--- src/rtl/imem_loader.sv ---
// imem_loader: boot-time loader that streams a checksummed program image into instruction memory
//   clk, rst            clock, synchronous active-high reset
//   in_valid/in_data    byte stream: N[15:8], N[7:0], 4*N data bytes MSB first, XOR checksum
//   in_ready            byte accepted this cycle (low only once the image is verified)
//   imem_we/addr/wdata  one-cycle registered write of each assembled word
//   cpu_rst             holds the CPU in reset until a verified image is loaded
//   done, error         image verified / header or checksum error (sticky until rst)
//   words_loaded        number of words written so far
module imem_loader #(
   parameter int WIDTH    = 32,
   parameter int MEM_SIZE = 1024,
   parameter int ADDR_W   = 10
) (
   input  logic              clk,
   input  logic              rst,
   input  logic              in_valid,
   input  logic [7:0]        in_data,
   output logic              in_ready,
   output logic              imem_we,
   output logic [ADDR_W-1:0] imem_addr,
   output logic [WIDTH-1:0]  imem_wdata,
   output logic              cpu_rst,
   output logic              done,
   output logic              error,
   output logic [15:0]       words_loaded
);
   typedef enum logic [2:0] {HDR_HI, HDR_LO, DATA, CHK, RUN, ERR} state_t;
   localparam logic [15:0] MAX_N = 16'(MEM_SIZE);
   state_t           state, state_nx;
   logic [15:0]      n;
   logic [1:0]       byte_idx;
   logic [WIDTH-9:0] shreg;
   logic [7:0]       csum;
   logic             acc;
   logic [15:0]      n_full;
   assign acc    = in_valid && in_ready;
   assign n_full = {n[15:8], in_data};
   always_ff @(posedge clk)
      state <= rst ? HDR_HI : state_nx;
   // words_loaded doubles as the index of the word being assembled
   always_comb begin
      state_nx = state;
      if (acc)
         case (state)
            HDR_HI: state_nx = HDR_LO;
            HDR_LO: state_nx = n_full > MAX_N ? ERR : n_full == 16'd0 ? CHK : DATA;
            DATA:   state_nx = byte_idx == 2'd3 && words_loaded + 16'd1 == n ? CHK : DATA;
            CHK:    state_nx = in_data == csum ? RUN : ERR;
            default: state_nx = state;
         endcase
   end
   always_comb begin
      in_ready = state != RUN;
      cpu_rst  = state != RUN;
      done     = state == RUN;
      error    = state == ERR;
   end
   always_ff @(posedge clk)
      if (rst) begin
         imem_we      <= 1'b0;
         imem_addr    <= '0;
         imem_wdata   <= '0;
         words_loaded <= '0;
         n            <= '0;
         byte_idx     <= '0;
         shreg        <= '0;
         csum         <= '0;
      end else begin
         imem_we <= 1'b0;
         if (acc && state == HDR_HI) n[15:8] <= in_data;
         if (acc && state == HDR_LO) n[7:0] <= in_data;
         if (acc && state == DATA) begin
            shreg    <= {shreg[WIDTH-17:0], in_data};
            csum     <= csum ^ in_data;
            byte_idx <= byte_idx + 2'd1;
            if (byte_idx == 2'd3) begin
               imem_we      <= 1'b1;
               imem_addr    <= words_loaded[ADDR_W-1:0];
               imem_wdata   <= {shreg, in_data};
               words_loaded <= words_loaded + 16'd1;
            end
         end
      end
endmodule

--- config.mk ---
export PLATFORM = ihp-sg13g2
export DESIGN_NAME = imem_loader
export DESIGN_NICKNAME = d
export VERILOG_FILES = /design/src/rtl/imem_loader.sv
export SDC_FILE = /design/constraint.sdc
export NUM_CORES = 1
export LEC_CHECK = 0
export BUFFER_PORTS_ARGS = -buffer_cell sg13g2_buf_2
export CORE_AREA = 20 20 177 180
export DETAILED_ROUTE_END_ITERATION = 8
export DIE_AREA = 0 0 197 200
export PLACE_DENSITY = 0.72
export SYNTH_ARGS = -nofsm -noshare
export SYNTH_HDL_FRONTEND = slang
export SYNTH_SLANG_ARGS = --single-unit
--- constraint.sdc ---
create_clock -name clk -period 1.4 [get_ports clk]
set_input_delay 0.07 -clock clk [delete_from_list [all_inputs] [get_ports clk]]
set_output_delay 0.07 -clock clk [all_outputs]
set_load 0.02 [all_outputs]
==> After elaboration in Yosys (flattened, before gate mapping) <==
Cells that the tools add are included.
{ "op_classes": {"n_bitwise": 2, "magnitude_cmp": 1, "eq_ne": 9, "addsub": 2, "n_mux": 6, "reduce_logical": 11} }
{ "op_table": {"columns": ["cell", "n"], "rows": [
  ["$add A16 B1 Y16 const B", 1],
  ["$eq A16 B16 Y1", 1],
  ["$gt A16 B11 Y1 const B", 1],
  ["$logic_not A16 Y1", 1],
  ["$pmux W3 S4", 1],
  ["$eq A8 B8 Y1", 1],
  ["$xor A8 B8 Y8", 1],
  ["$eq A3 B2 Y1 const B", 2],
  ["$eq A3 B3 Y1 const B", 2],
  ["$logic_and A1 B1 Y1", 5],
  ["$mux W1", 4],
  ["$reduce_and A2 Y1", 2],
  ["$reduce_bool A4 Y1", 1],
  ["$eq A3 B1 Y1 const B", 1],
  ["$logic_not A3 Y1", 1],
  ["$mux W3", 1],
  ["$ne A3 B3 Y1 const B", 1],
  ["$add A2 B1 Y2 const B", 1],
  ["$eq A2 B2 Y1 const B", 1],
  ["$reduce_or A2 Y1", 1],
  ["$not A1 Y1", 1]
]} }
{ "totals": {"elab_cells": 41, "input_bits": 11, "regBits": 112, "output_inout_bits": 63} }

==> Depth between registers and ports, before layout <==
Gate-level depths: netlist of the first run.
{ "depth": {"word_depth": 5, "mapped_depth": 9, "ltp_nobuf": 6} }

==> Worst setup path after synthesis of the first run <==
Ideal clock, no wire load.
{ "synth_path": {"path_kind": "flip-flop to flip-flop", "from": "register words_loaded[2]", "to": "register state[0]", "stages_incl_launch_ff": 8, "n_path_buf": 1, "setup_ps": 129, "period_less_slack_ps": 1498, "path_slack_ps": -98, "arrival_ps": 1369, "path_cell_list": "dfrbpq_1 > buf_16 > nand4_1 > nor4_2 > mux2_1 > nor4_2 > nand4_1 > o21ai_1"} }
{ "synth_via": {"elab_chain_len": 5} }
{ "synth_rtl": {"columns": ["element", "line_no", "text"], "rows": [
  ["start, declared", "25", "output logic [15:0] words_loaded"],
  ["start signal, assigned", "80", "words_loaded <= words_loaded + 16'd1;"],
  ["$add A16 B1 Y16", "47", "DATA: state_nx = byte_idx == 2'd3 && words_loaded + 16'd1 == n ? CHK : DATA;"],
  ["$eq A16 B16 Y1", "47", null],
  ["$logic_and A1 B1 Y1", "47", null],
  ["$mux W1", "47", null],
  ["$pmux W3 S4", "44", "case (state)"],
  ["end signal, assigned", "39", "state <= rst ? HDR_HI : state_nx;"],
  ["end, declared", "29", "state_t state, state_nx;"]
]} }
Every way passes these cells.
A chain may end at the register's enable or synchronous reset.

==> Worst setup path after layout of the first run <==
{ "layout_path": {"from": "register words_loaded[3]", "to": "register state[0]"} }
The elaborated chain is that of the path after synthesis.

==> results.md, run 1 <==
- Setup TNS: 0 ns
- Min-delay worst type: primary input to register
- WL Metal3: 8710 um
- Layout fillers: 1411
- Critical path launch point type: register
- Post-Syn Area per Cell: 16.5 um^2
- Unrepaired setup endpoints after global routing: no
- Failing checks: max-fanout violations
- Yosys Warn Count: 1
- Leakage: 791 nW
- Synthesized area: 9950 um^2
- CTS tree: built
- Row count: 41
- Taps Inserted: 0
- Layout Nets: 842
- Fraction of layout cells with a size suffix above 1: 13.2%
- First-pass GRT wire length: 29200 um
- Die Y: 200 um
- Area of the multi-input gates: roughly 4000 um^2
- Via density: slightly above 5
- Initial antenna violation count: 0
- Slew @ Worst Pin: 0.237 ns
- Seq/Total Area, Yosys: approximately 55%
- Metal2 WL: 9400 um
- 1st-iter DRT viols: 172
- DR vias: between 4000 and 5000
- DRT Pass-1 Iters: 4
- Vias in the first global route: around 4700
- Largest area contributor in the netlist: dfrbpq_1
- Worst slew margin: between 90% and 100%
- PnR worst setup slack: between 0.08 and 0.09 ns
- Commonest cells in the synthesized netlist: nand2_1 (184), dfrbpq_1 (112), a21oi_1 (86), xor2_1 (35)
- Die X-Extent: 197 um
- Most numerous cell in the Yosys netlist: nand2_1
- WL Metal4: 237 um
- All-Layer GR Usage: between 6 and 7%
- Cells after synthesis: 603
- Largest net degree at the start of global routing: 17
- Port Buffers: 73
- Max-fanout violation count: 1
- Clock sinks: approximately 110
- Distinct cells, synth: 32
- Worst EP arrival: between 1 and 1.5 ns
- Synth top area cells: dfrbpq_1 (55%), nand2_1 (13%), a21oi_1 (7.8%), xor2_1 (5.1%), xnor2_1 (2.6%)
- Fmax: approximately 0.76 GHz
- Storage cell area: approximately 5500 um^2
- Seq cells post-synth: 112
- Status: finished, violations left
- Setup WS pre-CTS: 0.0546 ns
- Share of the synthesized area in the top cell type: approximately 55%
- Initial Util: 41.0%
- Cell Pwr Density: 598 nW/um^2
- DRC viols: 0
- Diode count: 0
- Final worst-path cycle share: 93.7%
- DP HPWL: 14200 um
- Remaining antenna violation count: 0
- Grt ovf: 0
- Max VDD drop: approximately 13 mV
- Clock slew at reported path FFs: roughly 0.030 ns
- Critical Path RT: 1.57 ns
- Clk_skew: 0.00266 ns
- Ys flop type: dfrbpq_1
- Core area: 24300 um^2
- Final slew viol count: 0
- Clock Path Buffers: 2
- Global placer's final weighted congestion: approximately 0.52
- CTS H-tree lvls: 4
- CP endpoint kind: register
- Avg WL per Cell: 21.7 um
- Final min period: approximately 1.3 ns
- Hold Violations, Final: 0
- Area grow syn2layout: 25.3%
- Max-cap violations: 0
- Final WL: 18400 um
- Final setup viols: 0
- CTS root buf: buf_8
- Die ar.: 39400 um^2
- Num CTS Buffers: 17
- Critical path fanouts, max: 3
- Crit path kind: register to register
- Io pins: 74
- Skew-Pair Late Insertion Delay: 0.30 ns
==> sequential cells by signal, indices dropped and copies added, names as in the netlist <==
name	cells
byte_idx	2
csum	8
imem_addr	10
imem_wdata	32
imem_we	1
n	16
shreg	24
state	3
words_loaded	16
==> power by group <==
| part | switching [mW] | internal, mW |
|---|---|---|
| Sequential | 0.0274 | 4.39 |
| Clock | 0.933 | 1.83 |
| Combinational | 0.181 | 0.0994 |
==> placed cells by master, fill, tap and decap left out, drive strengths merged, types with 9 or more instances in the layout <==
| cell | synthesis | final |
|---|---|---|
| nor3 | 12 | 12 |
| o21ai | 12 | 12 |
| inv | 9 | 9 |
| buf | 51 | 173 |
| nor2 | 31 | 31 |
| nand3 | 10 | 10 |
| a21oi | 86 | 86 |
| xor2 | 35 | 35 |
| tiehi | 1 | 112 |
| nand2 | 184 | 184 |
| xnor2 | 18 | 18 |
| dfrbpq | 112 | 112 |
==> final timing paths <==
path                                 startpoint        endpoint  slack (ns)  depth (start not counted)
worst min-delay path                 in_data[1]   imem_wdata[1]        0.01                          3
worst max-delay path            words_loaded[3]        state[0]        0.09                          7
worst max register to register  words_loaded[3]        state[0]        0.09                          7
worst min register to register   imem_wdata[26]  imem_wdata[26]        0.29                          2
==> layer usage <==
layer / vias to the layer above / GRT usage (%) / share of wire (%)
Metal1: 2399 / - / -
Metal2: 1891 / 15.4 / 51
Metal3: 47 / 10.9 / 47
Metal4: 2 / 0 / 1.3
Metal5: - / 0 / 0.0054
==> final cells by class <==
cell class / instances / share of cell area [%]
tie: 112 / 6.52
timing repair buffer: 149 / 10.6
sequential: 112 / 44.1
clock buffer: 32 / 6.88
multi-input combinational: 430 / 31.5
inverter: 9 / 0.393
==> logic make-up after synthesis <==
group / share of synthesized area, %
xor gates and xnor gates: 7.73
AOI/OAI and AO/OA: 9.46
other: 0.0729
buffers and inverters: 5.31
muxes: 0.547
DFF: 55.1
and+or+nand+nor: 21.8
==> worst max-delay path: stages (launching register included) <==
cell	delay (ns)
dfrbpq_2	0.19
nand4_1	0.10
buf_2	0.11
nor4_2	0.17
mux2_1	0.21
nor4_2	0.15
nand4_1	0.15
o21ai_1	0.10
==> stage by stage <==
| stage | power (mW) | util, % | std cells | hold slack, ns | instance area [um^2] |
|---|---|---|---|---|---|
| 2_1_floorplan | 4.65 | - | 714 | 0.245 | 10800 |
| 3_3_place_gp | 4.71 | 47.3 | 803 | 0.266 | 11500 |
| 3_5_place_dp | 4.72 | 47.3 | 803 | 0.261 | 11500 |
| 4_1_cts | 7.51 | 51.2 | 841 | 0.00161 | 12400 |
| 5_1_grt | 7.67 | 51.4 | 844 | 0.0136 | 12500 |
| 6_report | 7.46 | 51.4 | 844 | 0.0117 | 12500 |
==> repair_timing <==
item / 4_1_cts / 5_1_grt
gates resized for setup: 0 / 3
setup buffers: 0 / 1
hold endpoints to repair: 7 / 2
hold buffers: 6 / 2
endpoints found under the setup margin: 0 / 4
Power figures use the tool's default switching activity.
==> run 2: changes to the inputs <==
ABC_AREA = 1   (was unset)
CORE_AREA = 20 20 175 178   (was 20 20 177 180)
CTS_CLUSTER_SIZE = 8   (was unset)
DIE_AREA = 0 0 195 198   (was 0 0 197 200)
==> results.md, run 2 <==
- XOR/XNOR Fraction of Synth Area: 2.26% (-5.5 points)
- Commonest cells in the synthesized netlist: nand2_1 (118), dfrbpq_1 (112), o21ai_1 (111), inv_1 (105), a21oi_1 (52)
- Reg2reg start: words_loaded[1]
- Most frequent cells in the layout: tiehi (112), o21ai_1 (111), dfrbpq_1 (109)
- Most numerous cell in the Yosys netlist: nand2_1
- Status: finished, violations left
- DP HPWL: 13800 um (-2.8%)
- Remaining antenna violation count: 0 (unchanged)
- Skew-Pair Late Insertion Delay: 0.30 ns (about the same)
- Critical Path RT: 1.57 ns (about the same)
- Switching Share: 15.5% (+0.17 points)
- Synth top area cells: dfrbpq_1 (57%), o21ai_1 (10%), nand2_1 (8.9%), inv_1 (5.9%), a21oi_1 (4.9%)
- CTS H-tree lvls: 4 (unchanged)
- Largest net degree at the start of global routing: 17 (unchanged)
- Seq/Total Area, Yosys: 56.9% (+1.8 points)
- Clock power frac: 36.3% (-0.8 points)
- Vias in the first global route: 4680 (-0.17%)
- Post-Syn Area per Cell: 15.4 um^2 (-6.7%)
- Max-cap violations: 0 (unchanged)
- Leading cell type in the layout, fill and taps excluded: tiehi
- Area of the multi-input gates: 3290 um^2 (-16%)
- Port Buffers: 73 (unchanged)
- Crit path kind: register to register
- Row count: 41 (unchanged)
- Placed Cells: 871 (+8.5%)
- Post-route insts no fill: 913 (+8.2%)
- Die X-Extent: 195 um (-1.0%)
- WL Metal4: 296 um (+25%)
- Cell Pwr Density: 595 nW/um^2 (-0.47%)
- Area grow syn2layout: 31.9%
- Leakage: 762 nW (-3.7%)
- 1st-iter DRT viols: 218 (+27%)
- Clock Path Buffers: 2 (unchanged)
- Initial antenna violation count: 0 (unchanged)
- Worst slew margin: 91.0% (+0.47 points)
- Final slew viol count: 0 (unchanged)
- First-pass GRT wire length: 29000 um (-0.52%)
- Internal power: 6.40 mW (+1.3%)
- Via density: 4.94 (-3.9%)
- Share of the synthesized area in the top cell type: 56.9% (+1.8 points)
- Comb pwr share: 4.5% (+0.7 points)
- Synthesized area: 9640 um^2 (-3.1%)
- Largest family of logic cells by synthesized area: simple AND/OR/NAND/NOR gates
- Layout fillers: 1410 (-0.071%)
- Setup TNS: -0.440 ns (-0.440 ns)
- Final min period: 1.60 ns (+0.290 ns)
- Post-layout power: 7.57 mW (+1.5%)
- Clk_skew: 0.0112 ns (+0.00856 ns)
- Reg2Reg Setup Slack: -0.20 ns (-0.29 ns)
- Max-fanout violation count: 1 (unchanged)
- Largest area contributor in the netlist: dfrbpq_1
- Seq cells post-synth: 112 (unchanged)
- Setup WS pre-CTS: -0.219 ns (-0.274 ns)
- Metal2 WL: 9750 um (+3.7%)
- Grt ovf: 0 (unchanged)
- Final WL: 17900 um (-2.4%)
- Initial Util: 40.3% (-0.78 points)
- Switching power of the nets: 1.17 mW (+2.6%)
- Clock slew at reported path FFs: 0.03 ns (about the same)
- Min-delay src: in_data[1]
- CTS root buf: buf_8
- Worst Reg-to-Reg Cells: 14 (+7)
- Worst EP arrival: 1.78 ns (+0.29 ns)
- Io pins: 74 (unchanged)
- Fmax: 0.624 GHz (-18%)
- DRT Pass-1 Iters: 4 (unchanged)
- Final setup viols: 4 (+4)
- Clock sinks: 112 (unchanged)
- Distinct cells, synth: 22 (-31%)
- Biggest registers after layout: imem_wdata: 32 flops, shreg: 24 flops
- Max VDD drop: 16.4 mV (+25%)
- Multiplexer share of the synthesized area: 0% (-0.55 points)
- Yosys Warn Count: 1 (unchanged)
- FF-to-FF End: state[0]
- DRC viols: 0 (unchanged)
- WL Metal3: 7870 um (-9.6%)
- All-Layer GR Usage: 6.48% (+0.020 points)
- Final worst-path cycle share: 114% (+21 points)
- Max FFs per register: 32 (unchanged)
- Critical path fanouts, max: 4 (+1)
- Hold Violations, Final: 0 (unchanged)
- Taps Inserted: 0 (unchanged)
- Min-delay worst type: primary input to register
- Critical path launch point type: register
- Core area: 24000 um^2 (-1.2%)
- CTS tree: built
- PnR worst setup slack: -0.203 ns (-0.290 ns)
- Slew @ Worst Pin: 0.225 ns (-0.0118 ns)
- Ys flop type: dfrbpq_1
- Diode count: 0 (unchanged)
- Compound-gate portion of the synthesized area: 15.5% (+6.0 points)
- DR vias: 4511 (+4.0%)
- Worst Hold Path EP: imem_wdata[1]
- Num CTS Buffers: 17 (unchanged)
- Die Y: 198 um (-1.0%)
- Reg power frac: 59.2% (about the same)
- Failing checks: max-fanout violations, negative setup slack
- Avg WL per Cell: 19.6 um (-9.7%)
- Cells after synthesis: 626 (+3.8%)
- Layout Nets: 911 (+8.2%)
- Post-synthesis simple-gate area fraction: 15.6% (-6.1 points)
- Die ar.: 38600 um^2 (-2.0%)
- Largest Register: imem_wdata
- Storage cell area: 5490 um^2 (-0.13%)
- Global placer's final weighted congestion: 0.528 (+0.57%)
- CP endpoint kind: register
- Hold Crit Depth: 3 (unchanged)
- Fraction of layout cells with a size suffix above 1: 16.6% (+3.5 points)
- Unrepaired setup endpoints after global routing: yes
[run 2: cell families after synthesis]
family                 Yosys count
buffers and inverters          147
AND/OR/NAND/NOR                187
XOR/XNOR                        15
AO/OA/AOI/OAI                  164
flip-flops                     112
other                            1
[run 2: cell type report]
class                   instances  share of cell area [%]
flip-flops and latches        112                    43.2
tie cells                     112                    6.39
repair buffers                184                    13.1
clock buffers                  32                    6.75
inverters                     107                    4.64
multi-input cells             366                    25.9
[run 2: worst max-delay path, cell delays in order (launching register included)]
cell	delay, ns
dfrbpq_2	0.20
nand2_2	0.06
nor3_2	0.09
nand4_1	0.12
buf_2	0.11
nor3_2	0.08
nand4_1	0.10
buf_2	0.11
nor3_2	0.13
nand3_1	0.15
nand2_2	0.07
nand2_2	0.05
nand2_2	0.03
nand3_1	0.10
a21oi_2	0.07
[run 2: metal layers]
layer | GRT usage [%] | share of wire [%] | vias up
Metal3 | 10.0 | 44 | 56
Metal1 | - | - | 2535
Metal4 | 0 | 1.7 | 0
Metal5 | 0 | 0 | -
Metal2 | 16.7 | 54 | 1920
[run 2: how the worst max path moves through the flow]
stage | slack [ns] | start | endpoint | cells after the start
global placement | -0.17 | words_loaded[2] | state[0] | 13
finish | -0.20 | words_loaded[1] | state[0] | 14
detailed placement | -0.22 | words_loaded[2] | state[0] | 17
CTS | -0.19 | words_loaded[0] | state[0] | 17
global route | -0.40 | words_loaded[2] | state[0] | 13
floorplan | -0.33 | words_loaded[1] | state[0] | 13
[run 2: power groups by stage]
stage               Combinational (mW)  Sequential, mW  Clock (mW)
finish                           0.344            4.48        2.75
global route                     0.392            4.48        2.93
CTS                              0.335            4.48        2.81
detailed placement               0.324            4.52           0
global placement                 0.318            4.52           0
floorplan                        0.230            4.51           0
[run 2: what timing repair did]
action / 4_1_cts / 5_1_grt
setup buffers: 4 / 2
hold buffers: 5 / 0
endpoints found under the hold margin: 6 / 0
gates resized for setup: 18 / 16
pin swaps: 7 / 7
setup endpoints to repair: 42 / 57
[run 2: metrics by stage]
stage                     cell area [um^2]  utilization (%)  hold slack [ns]
after floorplan                      10500                -            0.123
after global placement               11600             48.5            0.224
after detailed placement             11600             48.5            0.226
after CTS                            12600             52.8           0.0116
after global routing                 12700             53.1           0.0180
final                                12700             53.1           0.0219
==> run 3: changes to the inputs <==
CELL_PAD_IN_SITES_DETAIL_PLACEMENT = 0   (was unset)
CELL_PAD_IN_SITES_GLOBAL_PLACEMENT = 1   (was unset)
GPL_ROUTABILITY_DRIVEN = 0   (was unset)
PLACE_DENSITY = 0.86   (was 0.72)
==> results.md, run 3 (synthesis gave the netlist of run 2 again) <==
- Die Y: 198 um (unchanged)
- Largest Register: imem_wdata
- CP max stage delay: 0.20 ns (about the same)
- Clock Path Buffers: 2 (unchanged)
- Max VDD drop: 17.4 mV (+6.6%)
- Via density: 4.89 (-1.0%)
- 1st-iter DRT viols: 146 (-33%)
- Io pins: 74 (unchanged)
- CTS root buf: buf_8
- Final setup viols: 5 (+1)
- Max FFs per register: 32 (unchanged)
- Taps Inserted: 0 (unchanged)
- Setup TNS: -0.435 ns (+0.00495 ns)
- CTS tree: built
- Most frequent cells in the layout: tiehi (112), o21ai_1 (111), dfrbpq_1 (108)
- FF-to-FF End: state[0]
- Final Cell Area: 12800 um^2 (+0.43%)
- Critical Path Source: words_loaded[1]
- Slew @ Worst Pin: 0.197 ns (-0.0281 ns)
- Die X-Extent: 195 um (unchanged)
- Initial Util: 40.3% (unchanged)
- Remaining antenna violation count: 0 (unchanged)
- Leading cell type in the layout, fill and taps excluded: tiehi
- CP endpoint kind: register
- CTS H-tree lvls: 4 (unchanged)
- Grt ovf: 0 (unchanged)
- Row count: 41 (unchanged)
- Cell Pwr Density: 594 nW/um^2 (-0.29%)
- Reg2Reg Setup Slack: -0.22 ns (-0.02 ns)
- Vias in the first global route: 4692 (+0.26%)
- Final min period: 1.62 ns (+0.0204 ns)
- Failing checks: max-fanout violations, negative setup slack
- Clock sinks: 112 (unchanged)
- CP cell instances: nand2_2 > nor3_2 > nand4_1 > buf_2 > nor3_2 > nand4_1 > buf_2 > nor3_2 > nand2_2 > nand2_1 > nand3_1 > nand2_2 > nand3_1 > a21oi_2
- Final worst-path cycle share: 116% (+1.5 points)
- Max-fanout violation count: 1 (unchanged)
- Worst slew margin: 92.1% (+1.1 points)
- Metal2 WL: 9760 um (about the same)
- Critical path fanouts, max: 4 (unchanged)
- Area grow syn2layout: 32.4%
- Unrepaired setup endpoints after global routing: yes
- Leakage: 757 nW (-0.55%)
- Placed cell areas: 11600 um^2 (-0.12%)
- Num CTS Buffers: 17 (unchanged)
- Critical path launch point type: register
- Biggest registers after layout: imem_wdata: 32 flops, shreg: 24 flops
- Layout fillers: 1414 (+0.28%)
- All-Layer GR Usage: 6.45% (-0.025 points)
- Crit path kind: register to register
- Core area: 24000 um^2 (unchanged)
- Skew-Pair Late Insertion Delay: 0.30 ns (about the same)
- Hold Crit Depth: 3 (unchanged)
- Final slew viol count: 0 (unchanged)
- Worst EP arrival: 1.80 ns (+0.02 ns)
- Status: finished, violations left
- DRT Pass-1 Iters: 4 (unchanged)
- DR vias: 4485 (-0.58%)
- Clk_skew: 0.00709 ns (-0.00413 ns)
- Min-delay worst type: primary input to register
- WL Metal4: 147 um (-50%)
- Max-cap violations: 0 (unchanged)
- Fraction of layout cells with a size suffix above 1: 17.4% (+0.80 points)
- PnR worst setup slack: -0.223 ns (-0.0204 ns)
- Final WL: 17800 um (-0.93%)
- Avg WL per Cell: 19.4 um (-1.4%)
- Fmax: 0.616 GHz (-1.3%)
- DP HPWL: 13700 um (-0.62%)
- DRC viols: 0 (unchanged)
- First-pass GRT wire length: 29000 um (about the same)
- Layout Nets: 915 (+0.44%)
- Slowest CP cell: dfrbpq_2
- Min-delay src: in_data[4]
- Initial antenna violation count: 0 (unchanged)
- Die ar.: 38600 um^2 (unchanged)
- Worst Reg-to-Reg Cells: 14 (unchanged)
- Hold Violations, Final: 0 (unchanged)
- WL Metal3: 7850 um (-0.24%)
- Largest net degree at the start of global routing: 17 (unchanged)
- Critical Path RT: 1.58 ns (about the same)
- Port Buffers: 73 (unchanged)
- Worst Hold Path EP: imem_wdata[4]
- Clock slew at reported path FFs: 0.03 ns (about the same)
- Reg2reg start: words_loaded[1]
- Diode count: 0 (unchanged)
run 3: cell count changes in the layout (fill, tap and decap cells not counted), sizes merged:
cell	before	now
buf	211	217
dlygate4sd3	5	3
run 3: how the worst max path moves through the flow:
stage / endpoint / slack (ns) / cells past startpoint
2_1_floorplan: state[0] / -0.33 / 13
3_3_place_gp: state[0] / -0.18 / 17
3_5_place_dp: state[0] / -0.23 / 17
4_1_cts: state[0] / -0.20 / 13
5_1_grt: state[0] / -0.35 / 12
6_report: state[0] / -0.22 / 14
run 3: area by class of cell:
type | count | area [um^2] | area share [%]
clock buffer | 32 | 858 | 6.72
tie | 112 | 813 | 6.36
timing repair buffer | 188 | 1690 | 13.3
sequential | 112 | 5490 | 43.0
inverter | 107 | 590 | 4.62
multi-input combinational | 366 | 3320 | 26.0
run 3: per-layer routing:
| metal | GRT usage, % | up-vias | share of wire [%] |
|---|---|---|---|
| Metal2 | 16.5 | 1896 | 55 |
| Metal3 | 10.1 | 44 | 44 |
| Metal1 | - | 2545 | - |
| Metal5 | 0 | - | 0 |
| Metal4 | 0 | 0 | 0.83 |
run 3: metrics by stage:
stage	std cells	total power [mW]	hold WS [ns]	util, %	setup slack (ns)
after CTS	912	7.63	0.00194	52.6	-0.200
after global routing	917	7.81	0.00662	53.3	-0.349
after floorplan	737	4.74	0.123	-	-0.328
final	917	7.58	0.0137	53.3	-0.223
after global placement	872	4.84	0.225	48.4	-0.177
after detailed placement	872	4.85	0.231	48.4	-0.227
run 3: timing repair:
item	4_1_cts	5_1_grt
hold buffers	3	0
pin swaps	7	18
endpoints found under the hold margin	4	0
endpoints found under the setup margin	41	64
setup buffers	6	8
resized for setup	14	34
run 3: critical path: cells and delay by family, from the launching register on:
kind            cells  cell delay [ns]
simple gates       11             1.00
compound gates      1             0.07
flops               1             0.20
buf+inv             2             0.23
run 3: report_power, final:
part,internal [mW],switching [mW]
Sequential,4.45,0.0319
Clock,1.83,0.924
Combinational,0.119,0.225
